[src/rtl/display_scan_controller_pkg.sv]
// Shared definitions for the seven-segment scan controller: FSM encoding,
// per-slot anode patterns and the blanked output values.
package display_scan_controller_pkg;

  typedef enum logic {
    ST_GUARD = 1'b0,
    ST_SHOW  = 1'b1
  } scan_state_e;

  localparam logic [3:0] ANODE_OFF   = 4'b1111;
  localparam logic [6:0] SEGS_OFF    = 7'b1111111;

  localparam logic [3:0] ANODE_SLOT0 = 4'b1110;
  localparam logic [3:0] ANODE_SLOT1 = 4'b1101;
  localparam logic [3:0] ANODE_SLOT2 = 4'b1011;
  localparam logic [3:0] ANODE_SLOT3 = 4'b0111;

  function automatic logic [3:0] slot_anode(input logic [1:0] slot);
    case (slot)
      2'd0:    return ANODE_SLOT0;
      2'd1:    return ANODE_SLOT1;
      2'd2:    return ANODE_SLOT2;
      default: return ANODE_SLOT3;
    endcase
  endfunction

endpackage

[src/rtl/display_scan_controller_hex_to_segs.sv]
// Hex digit to active-low seven-segment pattern {g,f,e,d,c,b,a}.
module hex_to_segs
  import display_scan_controller_pkg::*;
(
  input  logic [3:0] hex,
  output logic [6:0] segs
);

  always_comb begin
    // NOTE: default assignment first so no path through the block leaves segs unassigned (no latch).
    segs = SEGS_OFF;
    case (hex)
      4'h0: segs = 7'b1000000;
      4'h1: segs = 7'b1111001;
      4'h2: segs = 7'b0100100;
      4'h3: segs = 7'b0110000;
      4'h4: segs = 7'b0011001;
      4'h5: segs = 7'b0010010;
      4'h6: segs = 7'b0000010;
      4'h7: segs = 7'b1111000;
      4'h8: segs = 7'b0000000;
      4'h9: segs = 7'b0010000;
      4'hA: segs = 7'b0001000;
      4'hB: segs = 7'b0000011;
      4'hC: segs = 7'b1000110;
      4'hD: segs = 7'b0100001;
      4'hE: segs = 7'b0000110;
      4'hF: segs = 7'b0001110;
      default: segs = SEGS_OFF;
    endcase
  end

endmodule

[src/rtl/display_scan_controller.sv]
// Four-digit multiplexed display scanner with a guard-blanked slot at each
// digit change and a double-buffered frame that only swaps at the frame wrap.
module display_scan_controller
  import display_scan_controller_pkg::*;
#(
  parameter int REFRESH_DIV  = 100000,
  parameter int GUARD_CYCLES = 16
) (
  input  logic       clk,
  input  logic       reset,
  input  logic       enable,
  input  logic       load_valid,
  output logic       load_ready,
  input  logic [7:0] y_value,
  input  logic [3:0] operation,
  output logic [3:0] anode,
  output logic [6:0] segs,
  output logic       frame_done
);

  localparam int CW = $clog2(REFRESH_DIV);
  localparam logic [CW-1:0] CNT_LAST       = CW'(REFRESH_DIV - 1);
  localparam logic [CW-1:0] CNT_GUARD_LAST = CW'(GUARD_CYCLES - 1);

  scan_state_e   state;
  logic [CW-1:0] cnt;
  logic [1:0]    slot;
  logic          pend_valid;
  logic [7:0]    pend_y, frame_y;
  logic [3:0]    pend_op, frame_op;
  logic [3:0]    digit;
  logic [6:0]    digit_segs;
  logic          slot_last, wrap, accept;

  assign slot_last  = (cnt == CNT_LAST);
  assign wrap       = enable && slot_last && (slot == 2'd3);
  assign load_ready = !pend_valid;
  assign accept     = load_valid && load_ready;

  always_comb begin
    digit = frame_op;
    case (slot)
      2'd0:    digit = frame_op;
      2'd1:    digit = 4'h0;
      2'd2:    digit = frame_y[3:0];
      default: digit = frame_y[7:4];
    endcase
  end

  hex_to_segs u_hex_to_segs (
    .hex  (digit),
    .segs (digit_segs)
  );

  // NOTE: every register here uses <= so all updates see the pre-edge values of one another.
  always_ff @(posedge clk) begin
    if (reset) begin
      state      <= ST_GUARD;
      cnt        <= '0;
      slot       <= 2'd0;
      pend_valid <= 1'b0;
      pend_y     <= '0;
      pend_op    <= '0;
      frame_y    <= '0;
      frame_op   <= '0;
      anode      <= ANODE_OFF;
      segs       <= SEGS_OFF;
      frame_done <= 1'b0;
    end else begin
      // Accept and commit are mutually exclusive: one needs pending empty, the other full.
      if (accept) begin
        pend_valid <= 1'b1;
        pend_y     <= y_value;
        pend_op    <= operation;
      end else if (wrap && pend_valid) begin
        frame_y    <= pend_y;
        frame_op   <= pend_op;
        pend_valid <= 1'b0;
        pend_y     <= '0;
        pend_op    <= '0;
      end

      frame_done <= wrap;

      if (enable) begin
        if (slot_last) begin
          cnt   <= '0;
          slot  <= slot + 2'd1;
          state <= ST_GUARD;
        end else begin
          cnt <= cnt + CW'(1);
          if (cnt == CNT_GUARD_LAST) state <= ST_SHOW;
        end
      end

      if (enable && state == ST_SHOW) begin
        anode <= slot_anode(slot);
        segs  <= digit_segs;
      end else begin
        anode <= ANODE_OFF;
        segs  <= SEGS_OFF;
      end
    end
  end

endmodule

[config.mk]
export PLATFORM = ihp-sg13g2
export DESIGN_NAME = display_scan_controller
export DESIGN_NICKNAME = d
export VERILOG_FILES = /design/src/rtl/display_scan_controller_pkg.sv /design/src/rtl/display_scan_controller_hex_to_segs.sv /design/src/rtl/display_scan_controller.sv
export SDC_FILE = /design/constraint.sdc
export NUM_CORES = 1
export LEC_CHECK = 0
export BUFFER_PORTS_ARGS = -buffer_cell sg13g2_buf_2
export CAP_MARGIN = 40
export CORE_MARGIN = 20
export CORE_UTILIZATION = 38
export CTS_CLUSTER_SIZE = 6
export DETAILED_ROUTE_END_ITERATION = 10
export HOLD_SLACK_MARGIN = 0.08
export PLACE_DENSITY = 0.66
export SLEW_MARGIN = 20
export SYNTH_ARGS = -nofsm -noshare
export SYNTH_HDL_FRONTEND = slang
export SYNTH_SLANG_ARGS = --single-unit
export TNS_END_PERCENT = 50
[constraint.sdc]
create_clock -name clk -period 1.7 [get_ports clk]
set_clock_uncertainty 0.2 [all_clocks]
set_input_delay 0 -clock clk [delete_from_list [all_inputs] [get_ports clk]]
set_output_delay 0 -clock clk [all_outputs]
set_load 0.01 [all_outputs]
==> flow_summary.json <==
{
  "startpoint_type": "flop",
  "leakagePower_nw": 399,
  "ff2ff_path_depth": 6,
  "syn_area_um2": 5110,
  "relSlewSlack_pct": 87.9,
  "endpoint_kind": "flop",
  "hold_viol": 0,
  "hpwl_mm": 6.01,
  "grt_overflow": 0,
  "drt_iter0_markers": 87,
  "grt_max_degree": 17,
  "path_clk_slew_ns": 0.03,
  "ir_drop_mv": 3.38,
  "grt_pass1_wl_mm": 13.7,
  "fin_area_um2": 6910,
  "violations": "max-fanout violations",
  "syn_inst": 287,
  "fp-row-count": 29,
  "path_class": "flop to flop",
  "seq_area_frac_synth_pct": 54.6,
  "syn_area_per_cell_um2": 17.8,
  "root_buffer": "buf_4",
  "crit_fanout": 8,
  "post-place-ws_ns": 0.151,
  "worstHoldPathCells": 2,
  "hold_path.class": "flop to flop",
  "whs_endpoint": "frame_y[0]",
  "yosysWarnings": 1,
  "switching_share_pct": 14.8,
  "ys_ff_latch": 57,
  "power.share.sequential_pct": 59.5,
  "pwr_density_cell_nw_per_um2": 442,
  "track_usage_pct": 4.95,
  "vias": 2273,
  "grt_pass1_vias": 2458,
  "rsz0062_at_grt": "false",
  "cts.sinks": 57,
  "ctsLongestPathBuffers": 2,
  "p_sw_w": 0.000450,
  "metal2_length_mm": 4.30,
  "vias_per_cell": 5.11,
  "drt-pass1-iter-count": 4,
  "setup_tns_ns": 0,
  "cts_tree": "done",
  "totalWireLength_mm": 8.25,
  "intPower_w": 0.00260,
  "taps": 0,
  "core_area_um2": 12700,
  "dr_wl_metal3_mm": 3.75,
  "initial_core_util_pct": 40.3,
  "pin_count": 29,
  "drv_fanout": 1,
  "p_clk_share_pct": 36.3,
  "min_period_ns": 1.56,
  "gp_congestion": 0.498,
  "drtAntennaViolNets": 0,
  "arrival_ns": 1.57,
  "p_comb_share_pct": 4.3,
  "final_max_slew_viol_count": 0,
  "final_nets": 456,
  "wl_per_cell_um": 18.5,
  "final_cells": 445,
  "die_area_um2": 24300,
  "setup_violations": 0,
  "fin_crit_sh_pct": 92.0,
  "post-place-cells": 379,
  "reg2reg_to": "pend_y[6]",
  "tightest_slew_ns": 0.304,
  "insertedDiodeCount": 0,
  "area_growth_pct": 35.0,
  "r2r_slack_ns": 0.14,
  "cts_setup_buffers": 0,
  "top_layer_used": "Metal5",
  "fin_ws_ns": 0.136,
  "drv_cap": 0,
  "die_w_um": 156,
  "drive_gt1_share_pct": 15.5,
  "required_ns": 1.71,
  "die_h_um": 156,
  "metal4_length_um": 176,
  "fmax_mhz": 639,
  "whs_ns": 0.0990,
  "drc_errors": 0,
  "place_area_um2": 5790,
  "yosysUniqueCellTypes": 33,
  "htree_levels": 4,
  "timing.rr.start": "cnt[0]",
  "status": "finished, violations left",
  "antenna_found_initial": 0,
  "port_buffers": 28,
  "clkLatencyLatePin_ns": 0.33,
  "cts_buffers": 17,
  "hold_start": "pend_y[0]"
}
==> metal layers <==
| metal | track usage [%] | vias to the layer above |
|---|---|---|
| Metal1 | - | 1280 |
| Metal2 | 12.1 | 957 |
| Metal3 | 8.20 | 34 |
| Metal4 | 0 | 2 |
| Metal5 | 0 | - |
==> registers in the layout (all words and copies together) (netlist names) <==
name	cells
segs	7
pend_op	4
slot	2
frame_op	4
anode	4
pend_valid	1
pend_y	8
frame_done	1
state	1
cnt	17
frame_y	8
==> power by group through the flow <==
stage / clock network [W] / logic [W] / registers (W)
finish: 0.00111 / 0.000130 / 0.00181
global route: 0.00120 / 0.000141 / 0.00181
CTS: 0.00114 / 0.000126 / 0.00181
detailed placement: 0 / 0.0000678 / 0.00183
global placement: 0 / 0.0000668 / 0.00183
floorplan: 0 / 0.0000443 / 0.00183
==> through the flow <==
step / util (%) / power [W]
after floorplan: - / 0.00187
after global placement: 45.7 / 0.00190
after detailed placement: 45.7 / 0.00190
after CTS: 54.5 / 0.00308
after global routing: 54.5 / 0.00316
final: 54.5 / 0.00305
==> cells by family after synthesis <==
logic type	Yosys count	share of synthesized area, %
xor gates and xnor gates	20	5.68
muxes	5	1.77
other	1	0.142
AOI/OAI and AO/OA	42	8.76
buffers and inverters	22	4.29
DFF	57	54.6
and+or+nand+nor	140	24.8
==> worst max-delay path by stage <==
stage	startpoint	slack [ns]	cells after the start	endpoint
floorplan	cnt[0]	0.27	7	frame_y[1]
global placement	cnt[0]	0.17	6	frame_y[2]
detailed placement	cnt[0]	0.15	6	pend_y[7]
CTS	cnt[0]	0.14	6	pend_y[7]
global route	cnt[11]	0.04	6	cnt[5]
finish	cnt[0]	0.14	6	pend_y[6]
==> cell usage in the layout (no fill, tap or decap), types with 2 or more instances in the layout <==
cell	instances
nor4_1	3
xor2_1	11
nor3_1	3
a21oi_1	20
buf_4	2
buf_2	29
a21o_1	3
buf_1	22
or4_1	2
and3_1	3
nand4_1	7
o21ai_1	6
nor2b_1	4
nand3_1	24
a21oi_2	9
mux2_1	5
nand2_1	37
a22oi_1	4
dlygate4sd3_1	42
nand2b_1	5
nor4_2	2
buf_8	17
nand3b_1	4
dfrbpq_1	57
nand2_2	9
xnor2_1	9
or2_1	3
nor2_1	27
tiehi	57
and2_1	4
inv_1	12
==> worst max-delay path, stage by stage, from the launching register on <==
cell and delay, ns:
dfrbpq_1 0.23, and4_2 0.23, nand3_1 0.16, or4_1 0.35, buf_2 0.15, nand3_1 0.05, a21oi_1 0.07
==> synth_stat cells, drive strengths merged <==
cell     n  area share [%]
a22oi    4            0.85
nand3   24             4.3
buf     17             3.8
nor4     5             1.5
or3      1            0.25
nand4    7             1.5
nor2b    4            0.71
nor2    27             3.8
and2     4            0.71
a21oi   29             6.1
nor3     3            0.53
xnor2    9             2.6
a21o     3            0.74
o21ai    6             1.1
nand3b   4            0.99
and3     3            0.74
mux2     5             1.8
nand2b   5            0.89
or4      2            0.57
xor2    11             3.1
dfrbpq  57              55
tiehi    1            0.14
or2      3            0.53
inv      5            0.53
and4     2            0.60
nand2   46             7.2
==> final cells by class <==
cell class	count	area [um^2]
clock buffers	17	392
clock inverters	7	38.1
tie cells	57	414
repair buffers	95	1150
inverters	5	27.2
fillers	720	5780
flip-flops and latches	57	2790
multi-input cells	207	2100
==> timing repair <==
item | CTS | global route
hold buffers | 42 | 0
gates resized for setup | 0 | 0
endpoints found under the hold margin | 52 | 0
Note: power is estimated with default switching activity, not from simulation.
